--- src/rtl/usr_pkg.sv ---
// Shared types for the universal shift register sequencer: command opcodes,
// register mode encodings and controller states.
package usr_pkg;

  typedef enum logic [1:0] {
    OP_HOLD = 2'd0,
    OP_SHR  = 2'd1,
    OP_SHL  = 2'd2,
    OP_LOAD = 2'd3
  } op_e;

  localparam logic [1:0] MODE_HOLD = 2'b00;
  localparam logic [1:0] MODE_SHR  = 2'b01;
  localparam logic [1:0] MODE_SHL  = 2'b10;
  localparam logic [1:0] MODE_LOAD = 2'b11;

  typedef enum logic [2:0] {
    ST_IDLE,
    ST_LOAD,
    ST_SHIFT,
    ST_SETTLE,
    ST_RESP
  } state_e;

  // Register mode applied while a shift/hold command is running.
  function automatic logic [1:0] shift_mode(op_e op);
    case (op)
      OP_SHR:  return MODE_SHR;
      OP_SHL:  return MODE_SHL;
      default: return MODE_HOLD;
    endcase
  endfunction

endpackage

--- src/rtl/usr_shift_counter.sv ---
// Loadable down-counter that times the SHIFT phase; last flags the final cycle.
module usr_shift_counter #(
  parameter int CNT_W = 3
) (
  input  logic             clk,
  input  logic             reset,
  input  logic             load,
  input  logic [CNT_W-1:0] load_val,
  input  logic             dec,
  output logic             last
);

  logic [CNT_W-1:0] cnt;

  // Load on command acceptance, count down while shifting, never wrap below 0.
  always_ff @(posedge clk or negedge reset) begin
    if (!reset) begin
      cnt <= '0;
    end else if (load) begin
      cnt <= load_val;
    end else if (dec && (cnt != '0)) begin
      cnt <= cnt - 1'b1;
    end
  end

  assign last = (cnt == CNT_W'(1));

endmodule

--- src/rtl/usr_shift_sequencer.sv ---
// Command-driven sequencer for one universal shift register.
// Optional feature: define USR_ROTATE_EN to add cmd_rotate, which makes shifts
// recirculate the register's outgoing bit instead of using the fill bit.
//
//   state  | meaning
//   IDLE   | waiting for a command, cmd_ready high
//   LOAD   | mode 11 for one cycle, I_par driven with the latched data
//   SHIFT  | shift/hold mode for count_r cycles
//   SETTLE | mode 00 for one cycle, A_par captured on exit
//   RESP   | response presented until rsp_ready
module usr_shift_sequencer
  import usr_pkg::*;
#(
  parameter  int WIDTH = 4,
  localparam int CNT_W = $clog2(WIDTH + 1)
) (
  input  logic             clk,
  input  logic             reset,
  input  logic             cmd_valid,
  output logic             cmd_ready,
  input  logic [1:0]       cmd_op,
  input  logic [WIDTH-1:0] cmd_data,
  input  logic [CNT_W-1:0] cmd_count,
  input  logic             cmd_fill,
`ifdef USR_ROTATE_EN
  input  logic             cmd_rotate,
`endif
  output logic             rsp_valid,
  input  logic             rsp_ready,
  output logic [WIDTH-1:0] rsp_data,
  output logic             busy,
  output logic             usr_s0,
  output logic             usr_s1,
  output logic [WIDTH-1:0] usr_I_par,
  output logic             usr_MSB_in,
  output logic             usr_LSB_in,
  input  logic [WIDTH-1:0] usr_A_par
);

  localparam logic [CNT_W-1:0] COUNT_MAX = CNT_W'(WIDTH);

  state_e           state, state_nxt;
  op_e              op_r;
  logic [WIDTH-1:0] data_r;
  logic             fill_r;
  logic [CNT_W-1:0] count_sat;
  logic             cmd_accept;
  logic             cnt_load, cnt_dec, cnt_last;
  logic [1:0]       mode;
  logic             ser_right, ser_left;
`ifdef USR_ROTATE_EN
  logic             rotate_r;
`endif

  // Counts beyond the register width would only refill it with the same bit.
  assign count_sat  = (cmd_count > COUNT_MAX) ? COUNT_MAX : cmd_count;
  assign cmd_ready  = reset && (state == ST_IDLE);
  assign cmd_accept = cmd_valid && cmd_ready;
  assign rsp_valid  = (state == ST_RESP);
  assign busy       = (state != ST_IDLE);
  assign usr_s1     = mode[1];
  assign usr_s0     = mode[0];

  usr_shift_counter #(.CNT_W(CNT_W)) u_counter (
    .clk      (clk),
    .reset    (reset),
    .load     (cnt_load),
    .load_val (count_sat),
    .dec      (cnt_dec),
    .last     (cnt_last)
  );

  // State register.
  always_ff @(posedge clk or negedge reset) begin
    if (!reset) state <= ST_IDLE;
    else        state <= state_nxt;
  end

  // Command fields latched at acceptance; response captured leaving SETTLE.
  always_ff @(posedge clk or negedge reset) begin
    if (!reset) begin
      op_r     <= OP_HOLD;
      data_r   <= '0;
      fill_r   <= 1'b0;
      rsp_data <= '0;
`ifdef USR_ROTATE_EN
      rotate_r <= 1'b0;
`endif
    end else begin
      if (cmd_accept) begin
        op_r   <= op_e'(cmd_op);
        data_r <= cmd_data;
        fill_r <= cmd_fill;
`ifdef USR_ROTATE_EN
        rotate_r <= cmd_rotate;
`endif
      end
      if (state == ST_SETTLE) rsp_data <= usr_A_par;
    end
  end

  // Serial bit entering the register on each side while shifting.
  always_comb begin
`ifdef USR_ROTATE_EN
    ser_right = rotate_r ? usr_A_par[0]       : fill_r;
    ser_left  = rotate_r ? usr_A_par[WIDTH-1] : fill_r;
`else
    ser_right = fill_r;
    ser_left  = fill_r;
`endif
  end

  // Next-state and register-side outputs decoded from the state.
  always_comb begin
    state_nxt  = state;
    mode       = MODE_HOLD;
    usr_I_par  = '0;
    usr_MSB_in = 1'b0;
    usr_LSB_in = 1'b0;
    cnt_load   = 1'b0;
    cnt_dec    = 1'b0;
    case (state)
      ST_IDLE: begin
        if (cmd_accept) begin
          if (op_e'(cmd_op) == OP_LOAD) begin
            state_nxt = ST_LOAD;
          end else if (count_sat != '0) begin
            state_nxt = ST_SHIFT;
            cnt_load  = 1'b1;
          end else begin
            state_nxt = ST_SETTLE;
          end
        end
      end
      ST_LOAD: begin
        mode      = MODE_LOAD;
        usr_I_par = data_r;
        state_nxt = ST_SETTLE;
      end
      ST_SHIFT: begin
        mode    = shift_mode(op_r);
        cnt_dec = 1'b1;
        if (op_r == OP_SHR) usr_MSB_in = ser_right;
        if (op_r == OP_SHL) usr_LSB_in = ser_left;
        if (cnt_last) state_nxt = ST_SETTLE;
      end
      ST_SETTLE: state_nxt = ST_RESP;
      ST_RESP:   if (rsp_ready) state_nxt = ST_IDLE;
      default:   state_nxt = ST_IDLE;
    endcase
  end

endmodule

--- config.mk ---
export PLATFORM = asap7
export DESIGN_NAME = usr_shift_sequencer
export DESIGN_NICKNAME = d
export VERILOG_FILES = /design/src/rtl/usr_pkg.sv /design/src/rtl/usr_shift_counter.sv /design/src/rtl/usr_shift_sequencer.sv
export SDC_FILE = /design/constraint.sdc
export NUM_CORES = 1
export LEC_CHECK = 0
export ABC_AREA = 1
export BUFFER_PORTS_ARGS = -buffer_cell BUFx2_ASAP7_75t_R
export CORE_UTILIZATION = 47
export CORNER = TC
export CTS_CLUSTER_DIAMETER = 8
export DETAILED_ROUTE_END_ITERATION = 12
export PLACE_DENSITY_LB_ADDON = 0.12
export SLEW_MARGIN = 20
export SYNTH_ARGS = -nofsm -noshare
export SYNTH_HDL_FRONTEND = slang
export SYNTH_SLANG_ARGS = --single-unit
--- constraint.sdc ---
# times in ps, capacitances in fF
create_clock -name clk -period 220 [get_ports clk]
set_input_delay 33 -clock clk [delete_from_list [all_inputs] [get_ports clk]]
set_output_delay 33 -clock clk [all_outputs]
set_load 5 [all_outputs]
--- asap7_excerpts/config.mk ---
# From asap7/config.mk (excerpt)
# A value set with ?= is a default, which the design's own settings replace.
export DONT_USE_CELLS          = *x1p*_ASAP7* *xp*_ASAP7*
export DONT_USE_CELLS          += SDF* ICG*
export PLACE_DENSITY ?= 0.60
export MIN_ROUTING_LAYER       ?= M2
export MIN_CLK_ROUTING_LAYER   ?= M4
export MAX_ROUTING_LAYER       ?= M7
--- asap7_excerpts/tech.lef ---
# From asap7/lef/asap7_tech_1x_201209.lef (excerpt)
LAYER M1
  TYPE ROUTING ;
  DIRECTION VERTICAL ;
  PITCH 0.036 ;
  WIDTH 0.018 ;
END M1
LAYER M2
  TYPE ROUTING ;
  DIRECTION HORIZONTAL ;
  WIDTH 0.018 ;
  PITCH 0.045 0.036 ;
END M2
LAYER M3
  TYPE ROUTING ;
  DIRECTION VERTICAL ;
  PITCH 0.036 ;
  WIDTH 0.018 ;
END M3
LAYER M4
  TYPE ROUTING ;
  DIRECTION HORIZONTAL ;
  PITCH 0.048 ;
  WIDTH 0.024 ;
END M4
LAYER M5
  TYPE ROUTING ;
  DIRECTION VERTICAL ;
  PITCH 0.048 ;
  WIDTH 0.024 ;
END M5
LAYER M6
  TYPE ROUTING ;
  DIRECTION HORIZONTAL ;
  PITCH 0.064 ;
  WIDTH 0.032 ;
END M6
LAYER M7
  TYPE ROUTING ;
  DIRECTION VERTICAL ;
  PITCH 0.064 ;
  WIDTH 0.032 ;
  TYPE ROUTING ;
  DIRECTION VERTICAL ;
END M7
# From asap7/lef/asap7sc7p5t_28_R_1x_220121a.lef (excerpt)
SITE asap7sc7p5t
  CLASS CORE ;
  SIZE 0.054 BY 0.270 ;
END asap7sc7p5t
--- asap7_excerpts/setRC.tcl ---
# From asap7/setRC.tcl (excerpt)
# Resistance in kohm and capacitance in fF, per um of wire. Final timing uses extracted values instead.
set_layer_rc -layer M2 -resistance 4.62311E-02 -capacitance 1.84542E-01
set_layer_rc -layer M3 -resistance 3.63251E-02 -capacitance 1.53955E-01
set_layer_rc -layer M4 -resistance 2.03083E-02 -capacitance 1.89434E-01
set_layer_rc -layer M5 -resistance 1.93005E-02 -capacitance 1.71593E-01
set_layer_rc -layer M6 -resistance 1.18619E-02 -capacitance 1.76146E-01
set_layer_rc -layer M7 -resistance 1.25311E-02 -capacitance 1.47030E-01
set_wire_rc -signal -resistance 3.23151E-02 -capacitance 1.73323E-01
set_wire_rc -clock -resistance 5.13971E-02 -capacitance 1.44549E-01
--- asap7_excerpts/cells.lib ---
/* Parts of the Liberty data used for synthesis and timing (excerpt, values as in the source).
   Cells: for some kinds of gate, the type with the most instances after synthesis of the first run.
   Some cells of the worst setup path after layout of the first run are included. Some of that
   path's arcs have their delay table, with only the index points near the path's slews and loads.
   The other tables are samples, cut to their first index points. All files have the units and
   conditions of the first. Other cells, attributes and tables are omitted. */
/* asap7/lib/NLDM/asap7sc7p5t_AO_RVT_TT_nldm_211120.lib.gz */
library (asap7sc7p5t_AO_RVT_TT_nldm_211120) {
  delay_model : table_lookup;
  capacitive_load_unit (1,ff);
  leakage_power_unit : "1pW";
  time_unit : "1ps";
  voltage_unit : "1V";
  nom_temperature : 25;
  nom_voltage : 0.7;
  operating_conditions (PVT_0P7V_25C) {
    process : 1;
    temperature : 25;
    voltage : 0.7;
  }
  cell (AO21x1_ASAP7_75t_R) {
    area : 0.08748;
    leakage_power () {
      value : 121.333;
    }
    pin (Y) {
      direction : output;
      function : "(A1 * A2) + (B)";
    }
    pin (A1) {
      direction : input;
      capacitance : 0.556025;
    }
    pin (A2) {
      direction : input;
      capacitance : 0.57002;
    }
    pin (B) {
      direction : input;
      capacitance : 0.570737;
    }
  }
}
/* asap7/lib/NLDM/asap7sc7p5t_INVBUF_RVT_TT_nldm_220122.lib.gz */
library (asap7sc7p5t_INVBUF_RVT_TT_nldm_211120) {
  lu_table_template (delay_template_7x7_x1) {
    variable_1 : input_net_transition;
    variable_2 : total_output_net_capacitance;
  }
  cell (INVx1_ASAP7_75t_R) {
    area : 0.04374;
    leakage_power () {
      value : 51.1588;
    }
    pin (Y) {
      direction : output;
      function : "!A";
    }
    pin (A) {
      direction : input;
      capacitance : 0.619928;
    }
  }
  cell (INVx3_ASAP7_75t_R) {
    area : 0.0729;
    pin (Y) {
      direction : output;
      function : "!A";
      timing () {
        related_pin : "A";
        timing_sense : negative_unate;
        timing_type : combinational;
        cell_fall (delay_template_7x7_x1) {
          index_1 ("10, 20, 40");
          index_2 ("1.44, 2.88");
          values ( \
            "6.43062, 8.34563", \
            "8.38607, 10.9878", \
            "10.9016, 14.5221" \
          );
        }
      }
    }
    pin (A) {
      direction : input;
      capacitance : 1.76686;
    }
  }
}
/* asap7/lib/NLDM/asap7sc7p5t_SEQ_RVT_TT_nldm_220123.lib */
library (asap7sc7p5t_SEQ_RVT_TT_nldm_220123) {
  lu_table_template (delay_template_7x7) {
    variable_1 : input_net_transition;
    variable_2 : total_output_net_capacitance;
  }
  power_lut_template (passive_power_template_7x1) {
    variable_1 : input_transition_time;
  }
  cell (DFFASRHQNx1_ASAP7_75t_R) {
    area : 0.37908;
    leakage_power () {
      value : 288.555;
    }
    pin (QN) {
      direction : output;
      function : "IQN";
      timing () {
        related_pin : "CLK";
        timing_sense : non_unate;
        timing_type : rising_edge;
        cell_fall (delay_template_7x7) {
          index_1 ("20, 40, 80");
          index_2 ("0.72, 1.44, 2.88");
          values ( \
            "57.3852, 63.2169, 72.3062", \
            "63.0432, 68.8819, 77.9739", \
            "71.2421, 77.1001, 86.1947" \
          );
        }
      }
    }
    pin (CLK) {
      direction : input;
      capacitance : 0.462899;
      internal_power () {
        when : "(!D * !RESETN * !SETN * !QN)";
        rise_power (passive_power_template_7x1) {
          index_1 ("5, 10");
          values ( \
            "0.267014, 0.264108" \
          );
        }
      }
    }
    pin (D) {
      direction : input;
      capacitance : 0.561679;
    }
    pin (RESETN) {
      direction : input;
      capacitance : 0.73979;
    }
    pin (SETN) {
      direction : input;
      capacitance : 1.07945;
    }
    ff (IQN,IQNN) {
      clear : "!SETN";
      clocked_on : "CLK";
      next_state : "!D";
      preset : "!RESETN";
    }
  }
}
/* asap7/lib/NLDM/asap7sc7p5t_SIMPLE_RVT_TT_nldm_211120.lib.gz */
library (asap7sc7p5t_SIMPLE_RVT_TT_nldm_211120) {
  lu_table_template (delay_template_7x7_x1) {
    variable_1 : input_net_transition;
    variable_2 : total_output_net_capacitance;
  }
  cell (AND3x4_ASAP7_75t_R) {
    area : 0.20412;
    pin (Y) {
      direction : output;
      function : "(A * B * C)";
      timing () {
        related_pin : "A";
        timing_sense : positive_unate;
        timing_type : combinational;
        cell_rise (delay_template_7x7_x1) {
          index_1 ("5, 10, 20");
          index_2 ("2.88, 5.76, 11.52");
          values ( \
            "25.2975, 29.5242, 36.5511", \
            "26.796, 30.8637, 37.8794", \
            "29.6881, 33.8923, 40.8977" \
          );
        }
      }
    }
    pin (A) {
      direction : input;
      capacitance : 0.994911;
    }
    pin (B) {
      direction : input;
      capacitance : 0.952843;
    }
    pin (C) {
      direction : input;
      capacitance : 0.984791;
    }
  }
  cell (NAND2x1_ASAP7_75t_R) {
    area : 0.08748;
    leakage_power () {
      value : 91.2355;
    }
    pin (Y) {
      direction : output;
      function : "(!A) + (!B)";
    }
    pin (A) {
      direction : input;
      capacitance : 0.990183;
    }
    pin (B) {
      direction : input;
      capacitance : 0.990331;
    }
  }
  cell (NOR2x1_ASAP7_75t_R) {
    area : 0.08748;
    leakage_power () {
      value : 82.0628;
    }
    pin (Y) {
      direction : output;
      function : "(!A * !B)";
    }
    pin (A) {
      direction : input;
      capacitance : 1.00136;
    }
    pin (B) {
      direction : input;
      capacitance : 1.01718;
    }
  }
  cell (OR3x2_ASAP7_75t_R) {
    area : 0.10206;
    pin (Y) {
      direction : output;
      function : "(A) + (B) + (C)";
      timing () {
        related_pin : "A";
        timing_sense : positive_unate;
        timing_type : combinational;
        cell_fall (delay_template_7x7_x1) {
          index_1 ("5, 10, 20");
          index_2 ("2.88, 5.76, 11.52");
          values ( \
            "36.8597, 43.4766, 54.4898", \
            "37.9103, 44.5326, 55.5677", \
            "40.5017, 47.1283, 58.1856" \
          );
        }
      }
    }
    pin (A) {
      direction : input;
      capacitance : 0.59146;
    }
    pin (B) {
      direction : input;
      capacitance : 0.551112;
    }
    pin (C) {
      direction : input;
      capacitance : 0.58047;
    }
  }
}
# [The excerpt's cells in the synthesized netlist of the first run]
[synth_cells_by_type] cell="NOR2x1" n=22 area_um2=1.925
[synth_cells_by_type] cell="INVx1" n=19 area_um2=0.831
[synth_cells_by_type] cell="DFFASRHQNx1" n=17 area_um2=6.444
[synth_cells_by_type] cell="AO21x1" n=11 area_um2=0.962
[synth_cells_by_type] cell="NAND2x1" n=10 area_um2=0.875
[synth_cells_by_type] cell="other types (18)" n=36 area_um2=4.287
[synth_cells_by_type] cell="all cells" n=115 area_um2=15.324

# [Cell delays on the worst setup path of the routed design of the first run]
# Loads are pin plus wire capacitance. Wire resistance can move a delay away from a plain table lookup.
[layout_launch] path_kind="register to output" launch_clock_arrival_ps=45.0
[layout_arcs] cell="DFFASRHQNx1" arc="CLK to QN" edges="rise to fall" wire_delay_in_ps=0.0 in_slew_ps=31.3 fanout=2 output_load_fF=2.09 arc_delay_ps=70.4 t_out_ps=115.5
[layout_arcs] cell="INVx2" arc="A to Y" edges="fall to rise" wire_delay_in_ps=0.1 in_slew_ps=33.1 fanout=3 output_load_fF=2.52 arc_delay_ps=16.9 t_out_ps=132.6
[layout_arcs] cell="AND3x4" arc="A to Y" edges="rise to rise" wire_delay_in_ps=0.4 in_slew_ps=19.8 fanout=2 output_load_fF=2.79 arc_delay_ps=29.4 t_out_ps=162.3
[layout_arcs] cell="INVx3" arc="A to Y" edges="rise to fall" wire_delay_in_ps=0.2 in_slew_ps=14.4 fanout=3 output_load_fF=2.11 arc_delay_ps=8.2 t_out_ps=170.8
[layout_arcs] cell="OR3x2" arc="A to Y" edges="fall to fall" wire_delay_in_ps=0.1 in_slew_ps=8.8 fanout=2 output_load_fF=4.39 arc_delay_ps=41.0 t_out_ps=211.9
[layout_arcs] cell="NAND2x2" arc="B to Y" edges="fall to rise" wire_delay_in_ps=0.3 in_slew_ps=25.8 fanout=1 output_load_fF=1.58 arc_delay_ps=15.1 t_out_ps=227.3
[layout_arcs] cell="BUFx6f" arc="A to Y" edges="rise to rise" wire_delay_in_ps=0.2 in_slew_ps=15.7 fanout=1 output_load_fF=5.56 arc_delay_ps=20.0 t_out_ps=247.5
[layout_path_end] arrival_ps=248.8 required_time_ps=187.0 path_slack_ps=-61.8

==> results of run 1 <==
state kept, by name, indices dropped and copies added (netlist names):
register,flops
data_r,4
u_counter.cnt,3
rsp_data,4
op_r,2
state,3
fill_r,1
critical path, cell delays in order (launching register included):
cell and delay, ps:
DFFASRHQNx1 70, INVx2 17, AND3x4 29, INVx3 8, OR3x2 41, NAND2x2 15
BUFx6f 20
stage by stage:
stage	instance area (um2)	total power [W]	hold WS (ps)
3_5_place_dp	20.8	0.000613	56.0
3_3_place_gp	20.8	0.000608	55.4
5_1_grt	23.5	0.000803	0.131
6_report	23.5	0.000775	0.522
4_1_cts	22.6	0.000738	1.58
2_1_floorplan	16.4	0.000514	11.8
timing repair:
| item | 4_1_cts | 5_1_grt |
|---|---|---|
| gates resized for setup | 31 | 13 |
| setup buffers | 6 | 4 |
| endpoints found under the setup margin | 22 | 27 |
| cloned | 1 | 0 |
| hold endpoints to repair | 0 | 0 |
| pin swaps | 11 | 4 |
synth_stat cells:
cell type / instances / area share [%]
AND2x2: 4 / 2.3
AND3x1: 3 / 1.7
AO21x1: 11 / 6.3
AO21x2: 3 / 2.0
AOI211x1: 1 / 1.1
AOI21x1: 4 / 3.0
AOI22x1: 1 / 0.95
BUFx2: 2 / 0.95
BUFx3: 1 / 0.57
BUFx6f: 1 / 0.95
DFFASRHQNx1: 17 / 42
INVx1: 19 / 5.4
NAND2x1: 10 / 5.7
NAND2x2: 1 / 0.95
NAND3x1: 2 / 2.1
NAND3x2: 1 / 1.9
NOR2x1: 22 / 13
NOR3x2: 1 / 1.9
OA21x2: 1 / 0.67
OAI21x1: 5 / 3.8
OR3x1: 3 / 1.7
TIEHIx1: 1 / 0.29
XOR2x2: 1 / 1.0
final timing paths:
path	slack, ps	cells after the start	start	endpoint
min in group clk	3	2	cmd_fill	fill_r
hold reg to reg	76	2	rsp_data[0]	rsp_data[0]
setup / recovery	-62	6	state[1]	usr_s0
max in group asynchronous	196	2	reset	data_r[2]
setup reg to reg	-43	8	state[2]	data_r[0]
hold / removal	0.5	2	reset	state[1]
per-layer routing:
metal,part of all wire [%],vias up
M2,32,621
M4,9.0,20
M1,-,481
M6,0,0
M7,0,-
M5,5.8,0
M3,53,63
cells by family (layout without fill, tap and decap cells):
kind of cell,after synthesis,in the layout
other,1,17
xor gates and xnor gates,1,1
DFF,17,17
AOI/OAI and AO/OA,26,26
and+or+nand+nor,47,47
buffers and inverters,23,78
area by class of cell:
| cell class | count | share of cell area [%] |
|---|---|---|
| multi-input cells | 74 | 36.1 |
| flip-flops and latches | 17 | 27.4 |
| repair buffers | 55 | 22.8 |
| well taps | 40 | 4.96 |
| inverters | 19 | 3.78 |
| tie cells | 17 | 3.16 |
| clock buffers | 4 | 1.80 |
where the power goes:
group	internal, W	leakage, nW	total [W]	switching, W
clock	0.0000331	0.512	0.0000632	0.0000301
combinational	0.000262	16.0	0.000514	0.000251
sequential	0.000154	2.87	0.000198	0.0000443
total	0.000449	19.3	0.000775	0.000326
==> impl_results.md, run 1 <==
* Final hold violation count at 0
* Clock slew seen by the registers of the worst setup and hold paths at 31 ps
* Max VDD drop at 17.2 mV
* M2 wire length at 99 um
* CP Launch Type: flop
* First-pass GRT wire length at 507 um
* # diodes at 0
* Sequential Area at 6.44 um2
* Vias in the first global route at 1,220
* Routed Antenna Nets at 0
* Synth warn at 1
* Final clock skew at 3.72 ps
* Clock latency on the worst-skew pair at 45 ps
* Post-synthesis xor/xnor area fraction at 1.05%
* Min-Delay Path Class: in -> async
* Sequential area share after synthesis at 42.1%
* Setup TNS at -1006 ps
* Adder-Cell Fraction of Synth Area at 0%
* DIE HEIGHT at 7.71 um
* Largest family of logic cells by synthesized area: simple AND/OR/NAND/NOR gates
* Setup Slack @ Placement at -25.5 ps
* DRT Pass-1 Iters at 2
* Highest-count cells in the layout ignoring fill and taps: BUFx2, BUFx3, DFFASRHQNx1, TIEHIx1, INVx1
* # fillers at 167
* CTS Sinks at 17
* Final setup fails at 23
* Initial core utilization at 50.0%
* Syn Inst Count at 115
* Multi-input gate area at 8.49 um2
* Final std cells w/o fill at 226
* GRT Total Usage at 6.67%
* Leakage at 19.3 nW
* Synth Area per Inst at 0.133 um2
* PortBufs at 32
* Die X at 7.71 um
* Clock buffer count from CTS at 3
* CTS H-tree depth at 1
* Critical Path RT at 187 ps
* Layout Nets at 205
* Commonest non-fill, non-tap cell in the layout: BUFx2
* Setup Crit Path Kind: reg -> out
* DR WL M4 at 28 um
* Tcrit/Tclk final at 128%
* Pwr/cell area at 33,000 nW/um2
* Area Overhead vs Synth at 53.5%
* Status: finished with violations
* Fraction of layout instances using a drive strength above 1 at 47.3%
* Routed M3 length at 165 um
* PnR worst setup slack at -61.8 ps
* Distinct cells, synth at 23
* Die Footprint at 59.4 um2
* Fmax at 3550 MHz
* Max cap viols at 0
* Clk root buf: BUFx2
* Worst-margin pin slew at 60.1 ps
* Cell Rows at 20
* Remaining DRCs at 0
* Final design utilization at 76.8%
* Worst Path Arrival at 249 ps
* Top Ports at 33
* Routed len/inst at 1.38 um
* CTS Buffer Depth at 2
* Setup crit end kind: primary output
* Worst-path maximum fanout at 3
* Vias at 1,185
* Pins Over Slew Limit at 0
* M3 Use GR at 14.1%
* Busiest grt layer: M3
* Compound-gate portion of the synthesized area at 17.9%
* Synthesized area at 15.3 um2
* Gpl congestion at 0.472
* Rel. slew slack at 81.2%
* Largest net degree at the start of global routing at 19
* M4 GRT Util at 2.87%
* Via/cell ratio at 5.24
* Dpl cells at 212
* CTS tree: done
* Post-Route WL at 312 um
* Unrepaired setup endpoints after global routing: yes
* Grt ovf at 0
* Detailed placement HPWL at 234 um
* Initial DRC Count at 4
* Failing checks: negative setup slack
* Core area at 30.6 um2
* Post-synthesis simple-gate area fraction at 30.8%
* Minimum clock period at 282 ps
* Hold_buf cts at 0
* Grt M2 use at 13.0%
* Yosys reg bits at 17
No activity file was read; power rests on OpenSTA's default activity.
==> run 2: changes to the inputs <==
--- a/config.mk
+++ b/config.mk
@@ -6,12 +6,14 @@
 export NUM_CORES = 1
 export LEC_CHECK = 0
 export ABC_AREA = 1
+export ABC_CLOCK_PERIOD_IN_PS = 220
 export BUFFER_PORTS_ARGS = -buffer_cell BUFx2_ASAP7_75t_R
 export CORE_UTILIZATION = 47
 export CORNER = TC
 export CTS_CLUSTER_DIAMETER = 8
 export DETAILED_ROUTE_END_ITERATION = 12
 export PLACE_DENSITY_LB_ADDON = 0.12
+export RECOVER_POWER = 100
 export SLEW_MARGIN = 20
 export SYNTH_ARGS = -nofsm -noshare
 export SYNTH_HDL_FRONTEND = slang
==> run 2 against run 1 <==
Net effect: routed wire length is 0.96% lower; the run still ends with negative setup slack unresolved; clock power hardly changed; register-to-register slack hardly changed; non-clock buffer count stayed put; largest cell class unchanged; critical path depth stayed put; first-iteration DRC count stayed put.
==> impl_results.md, run 2 (synthesis results as in run 1) <==
* CTS Buffer Depth at 2 (unchanged)
* GRT Total Usage at 6.67% (unchanged)
* Via/cell ratio at 5.24 (about the same)
* CTS H-tree depth at 1 (unchanged)
* Worst-margin pin slew at 80.8 ps (was 60.1 ps)
* Worst-path maximum fanout at 3 (unchanged)
* Layout Nets at 205 (unchanged)
* PnR worst setup slack at -61.6 ps (was -61.8 ps)
* Worst r2r path cells at 8 (unchanged)
* Critical Path RT at 187 ps (about the same)
* Critical Path End: usr_s0 (unchanged)
* Largest net degree at the start of global routing at 19 (unchanged)
* CTS tree: done (unchanged)
* Die X at 7.71 um (unchanged)
* Die Footprint at 59.4 um2 (unchanged)
* Setup TNS at -996 ps (was -1006 ps)
* Commonest non-fill, non-tap cell in the layout: BUFx2 (unchanged)
* Vias at 1,184 (was 1,185)
* Hold Slack at 3.36 ps (was 0.522 ps)
* Dpl cells at 212 (unchanged)
* Critical path startpoint: state[1] (unchanged)
* Rel. slew slack at 74.7% (was 81.2%)
* Setup crit end kind: primary output (unchanged)
* Area Overhead vs Synth at 53.4% (was 53.5%)
* First-pass GRT wire length at 507 um (unchanged)
* CTS Sinks at 17 (unchanged)
* Max VDD drop at 17.2 mV (about the same)
* Clock buffer count from CTS at 3 (unchanged)
* Routed len/inst at 1.37 um (was 1.38 um)
* Fraction of layout instances using a drive strength above 1 at 47.3% (unchanged)
* Minimum clock period at 282 ps (about the same)
* R2R Path Start: state[2] (unchanged)
* Status: finished with violations (unchanged)
* DIE HEIGHT at 7.71 um (unchanged)
* Pwr/cell area at 33,000 nW/um2 (about the same)
* Detailed placement HPWL at 234 um (unchanged)
* Cell Rows at 20 (unchanged)
* Remaining DRCs at 0 (unchanged)
* Routed Antenna Nets at 0 (unchanged)
* Final setup fails at 23 (unchanged)
* Leakage at 19.3 nW (about the same)
* FF-to-FF setup slack at -42 ps (was -43 ps)
* Biggest regs: data_r: 4 flops, rsp_data: 4 flops (unchanged)
* Tcrit/Tclk final at 128% (about the same)
* Worst Path Arrival at 249 ps (about the same)
* Fmax at 3550 MHz (about the same)
* Clk root buf: BUFx2 (unchanged)
* M2 wire length at 98 um (was 99 um)
* R2R Path End: data_r[0] (unchanged)
* Post-Route WL at 309 um (was 312 um)
* Max cap viols at 0 (unchanged)
* Final hold violation count at 0 (unchanged)
* Final Power at 0.000775 W (about the same)
* # diodes at 0 (unchanged)
* Vias in the first global route at 1,220 (unchanged)
* Gpl congestion at 0.472 (unchanged)
* Final clock skew at 3.60 ps (was 3.72 ps)
* Pins Over Slew Limit at 0 (unchanged)
* Min-Delay Path Class: in -> reg (was in -> async)
* Final std cells w/o fill at 226 (unchanged)
* Core area at 30.6 um2 (unchanged)
* Highest-count cells in the layout ignoring fill and taps: BUFx2, DFFASRHQNx1, TIEHIx1, BUFx3, INVx1 (was BUFx2, BUFx3, DFFASRHQNx1, TIEHIx1, INVx1)
* Initial core utilization at 50.0% (unchanged)
* Grt ovf at 0 (unchanged)
* Clock latency on the worst-skew pair at 45 ps (about the same)
* DR WL M4 at 27 um (was 28 um)
* Failing checks: negative setup slack (unchanged)
* Unrepaired setup endpoints after global routing: yes (unchanged)
* Clock slew seen by the registers of the worst setup and hold paths at 31 ps (about the same)
* PortBufs at 32 (unchanged)
* DRT Pass-1 Iters at 2 (unchanged)
* Setup Crit Path Kind: reg -> out (unchanged)
* Initial DRC Count at 4 (unchanged)
* Top Ports at 33 (unchanged)
* Routed M3 length at 163 um (was 165 um)
* CP Launch Type: flop (unchanged)
-- run 2: cell count changes in the layout (fill, tap and decap cells not counted) --
cell / before / now
BUFx2: 25 / 26
BUFx3: 18 / 17
-- run 2: how the worst min path moves through the flow --
stage / start / to / slack (ps) / cells after the start
4_1_cts: reset / u_counter.cnt[1] / 2 / 2
3_3_place_gp: reset / u_counter.cnt[1] / 55 / 2
3_5_place_dp: reset / u_counter.cnt[1] / 56 / 2
6_report: cmd_fill / fill_r / 3 / 2
2_1_floorplan: reset / data_r[0] / 12 / 0
5_1_grt: cmd_fill / fill_r / 0.1 / 2
-- run 2: what timing repair did --
item	4_1_cts	5_1_grt
gates cloned	1	0
setup buffers	6	4
hold buffers	0	0
pin swaps	11	4
resized for setup	31	13
setup endpoints to repair	22	27
-- run 2: per-stage QoR --
stage	instance area, um2	setup slack (ps)	util (%)
2_1_floorplan	16.4	-30.9	-
3_3_place_gp	20.8	-22.0	67.9
3_5_place_dp	20.8	-25.5	67.9
4_1_cts	22.6	-66.1	73.7
5_1_grt	23.5	-70.0	76.8
6_report	23.5	-61.6	76.8
-- run 2: layout make-up --
class                   instances  area, um2
tie cells                      17      0.744
multi-input cells              74       8.49
well taps                      40       1.17
fillers                       167       7.12
inverters                      19      0.889
clock buffers                   4      0.423
flip-flops and latches         17       6.44
repair buffers                 55       5.35
-- run 2: worst max-delay path, stage by stage, from the launching register on --
cell and delay (ps):
DFFASRHQNx1 70, INVx2 17, AND3x4 30, INVx3 8, OR3x2 41, NAND2x2 15, BUFx6f 20
-- run 2: where the power goes --
group	switching [W]	internal [W]
combinational	0.000251	0.000262
clock	0.0000300	0.0000331
sequential	0.0000443	0.000154
-- run 2: layer usage --
metal	part of all wire, %	GRT usage (%)	vias to the layer above
M1	-	-	481
M7	0	0	-
M4	8.7	2.87	22
M2	32	13.0	616
M6	0	0	0
M5	6.1	2.58	0
M3	53	14.1	65
==> run 3: changes to the inputs <==
==> constraint.sdc (replaced) <==
# times in ps, capacitances in fF
create_clock -name clk -period 220 [get_ports clk]
set_input_delay 55 -clock clk [delete_from_list [all_inputs] [get_ports clk]]
set_output_delay 55 -clock clk [all_outputs]
set_load 5 [all_outputs]
==> run 3 against run 2 <==
Net effect: the flow still finishes with violations (negative setup slack); sequential cell count stayed put; maximum frequency is 7.7% lower; cell area is 0.74% lower; first-iteration DRC count is 130% higher; combinational power is 4% lower; register-to-register slack better by 18 ps; critical path type unchanged; largest power group unchanged; highest routed layer unchanged.
==> impl_results.md, run 3 (synthesis results as in run 1) <==
* Status: finished with violations (unchanged)
* Failing checks: negative setup slack (unchanged)
* CTS tree: done (unchanged)
* Worst-margin pin slew at 80.6 ps (was 80.8 ps)
* Worst Path Arrival at 250 ps (was 249 ps)
* Core area at 30.6 um2 (unchanged)
* Critical Path RT at 165 ps (was 187 ps)
* Grt ovf at 0 (unchanged)
* Leakage at 19.0 nW (was 19.3 nW)
* Die X at 7.71 um (unchanged)
* Pwr/cell area at 32,400 nW/um2 (was 33,000 nW/um2)
* Pins Over Slew Limit at 0 (unchanged)
* Die Footprint at 59.4 um2 (unchanged)
* Max cap viols at 0 (unchanged)
* Net Sw Power at 0.000322 W (was 0.000326 W)
* CTS Buffer Depth at 2 (unchanged)
* Combinational share of power at 65.5% (was 66.3%)
* Via/cell ratio at 5.12 (was 5.24)
* Area Overhead vs Synth at 52.2% (was 53.4%)
* Vias in the first global route at 1,169 (was 1,220)
* CTS Sinks at 17 (unchanged)
* Minimum clock period at 305 ps (was 282 ps)
* Commonest non-fill, non-tap cell in the layout: BUFx2 (unchanged)
* Largest net degree at the start of global routing at 19 (unchanged)
* Hold Slack at 25.1 ps (was 3.36 ps)
* Setup TNS at -965 ps (was -996 ps)
* Rel. slew slack at 74.8% (was 74.7%)
* Critical path buffer and inverter count at 3 (unchanged)
* Tcrit/Tclk final at 139% (was 128%)
* Critical path's slowest cell: DFFASRHQNx1 (unchanged)
* Worst-path maximum fanout at 3 (unchanged)
* GRT Total Usage at 6.54% (was 6.67%)
* Clock slew seen by the registers of the worst setup and hold paths at 31 ps (about the same)
* Largest stage delay, worst path at 66 ps (was 70 ps)
* PortBufs at 32 (unchanged)
* Detailed placement HPWL at 235 um (was 234 um)
* P_int at 0.000434 W (was 0.000449 W)
* # fillers at 175 (was 167)
* Hold_buf cts at 0 (unchanged)
* CP Launch Type: flop (unchanged)
* Clock latency on the worst-skew pair at 45 ps (about the same)
* Fraction of layout instances using a drive strength above 1 at 47.0% (was 47.3%)
* Setup crit end kind: primary output (unchanged)
* DIE HEIGHT at 7.71 um (unchanged)
* Routed len/inst at 1.28 um (was 1.37 um)
* PnR worst setup slack at -85.2 ps (was -61.6 ps)
* Initial DRC Count at 9 (was 4)
* Biggest regs: data_r: 4 flops, rsp_data: 4 flops (unchanged)
* Clock power frac at 8.3% (was 8.1%)
* Switching Fraction at 42.6% (was 42.0%)
* Final clock skew at 3.25 ps (was 3.60 ps)
* Initial core utilization at 50.0% (unchanged)
* Top Ports at 33 (unchanged)
* Final setup fails at 23 (unchanged)
* Gpl congestion at 0.480 (was 0.472)
* # diodes at 0 (unchanged)
* Post-Route WL at 285 um (was 309 um)
* Max VDD drop at 18.6 mV (was 17.2 mV)
* CTS H-tree depth at 1 (unchanged)
* DRT Pass-1 Iters at 2 (unchanged)
* Remaining DRCs at 0 (unchanged)
* Highest-count cells in the layout ignoring fill and taps: BUFx2, INVx1, DFFASRHQNx1, TIEHIx1, BUFx6f (was BUFx2, DFFASRHQNx1, TIEHIx1, BUFx3, INVx1)
* Seq pwr share at 26.2% (was 25.6%)
* Layout Nets at 202 (was 205)
* Crit path max-delay family: simple AND/OR/NAND/NOR gates (unchanged)
* Fmax at 3280 MHz (was 3550 MHz)
* Clk root buf: BUFx2 (unchanged)
* Critical-path cell list: INVx1 > AND3x2 > INVx2 > OR3x2 > NAND2x2 > BUFx6f (was INVx2 > AND3x4 > INVx3 > OR3x2 > NAND2x2 > BUFx6f)
* Final hold violation count at 0 (unchanged)
* Setup Crit Path Kind: reg -> out (unchanged)
* First-pass GRT wire length at 500 um (was 507 um)
* Vias at 1,141 (was 1,184)
* Unrepaired setup endpoints after global routing: yes (unchanged)
* Cell Rows at 20 (unchanged)
* Min-Delay Path Class: in -> reg (unchanged)
* Routed Antenna Nets at 0 (unchanged)
* Clock buffer count from CTS at 3 (unchanged)
run 3: worst paths after layout:
kind	cells after the start	from	end	slack [ps]
max	6	state[1]	usr_s1	-85
min	2	cmd_fill	fill_r	25
max reg2reg	7	state[2]	data_r[2]	-24
min reg2reg	2	rsp_data[3]	rsp_data[3]	76
max in group asynchronous	2	reset	data_r[2]	165
min in group asynchronous	2	reset	u_counter.cnt[1]	30
run 3: layout make-up:
type                            instances  area, um2  share of cell area, %
Clock buffer                            4      0.423                   1.81
Inverter                               19      0.846                   3.62
Multi-Input combinational cell         74       8.54                   36.6
Sequential cell                        17       6.44                   27.6
Tap cell                               40       1.17                   5.00
Tie cell                               17      0.744                   3.19
Timing Repair Buffer                   52       5.16                   22.1
run 3: power groups by stage:
stage / Combinational (W) / Sequential (W) / Clock, W
6_report: 0.000495 / 0.000199 / 0.0000629
5_1_grt: 0.000518 / 0.000202 / 0.0000669
4_1_cts: 0.000489 / 0.000198 / 0.0000638
3_5_place_dp: 0.000418 / 0.000200 / 0
3_3_place_gp: 0.000412 / 0.000198 / 0
2_1_floorplan: 0.000308 / 0.000209 / 0
run 3: stage by stage:
| step | power, W | setup WS, ps | instance area [um2] | std cells | utilization (%) |
|---|---|---|---|---|---|
| 2_1_floorplan | 0.000517 | -49.9 | 16.6 | 131 | - |
| 3_3_place_gp | 0.000610 | -44.9 | 21.0 | 213 | 68.5 |
| 6_report | 0.000757 | -85.2 | 23.3 | 223 | 76.2 |
| 4_1_cts | 0.000751 | -86.9 | 23.1 | 223 | 75.3 |
| 5_1_grt | 0.000787 | -94.3 | 23.3 | 223 | 76.2 |
| 3_5_place_dp | 0.000617 | -49.4 | 21.0 | 213 | 68.5 |
run 3: per-layer routing:
layer / part of all wire, % / up-vias / wire, um / global-route usage [%]
M2: 32 / 590 / 91 / 12.9
M3: 51 / 53 / 144 / 13.3
M5: 7.4 / 0 / 21 / 2.93
M6: 0 / 0 / 0 / 0
M7: 0 / - / 0 / 0
M1: - / 475 / - / -
M4: 9.5 / 23 / 27 / 2.87
run 3: what timing repair did:
item / 4_1_cts / 5_1_grt
setup endpoints to repair: 22 / 27
setup buffers: 6 / 2
gates resized for setup: 40 / 7
cloned: 0 / 0
pin swaps: 11 / 7
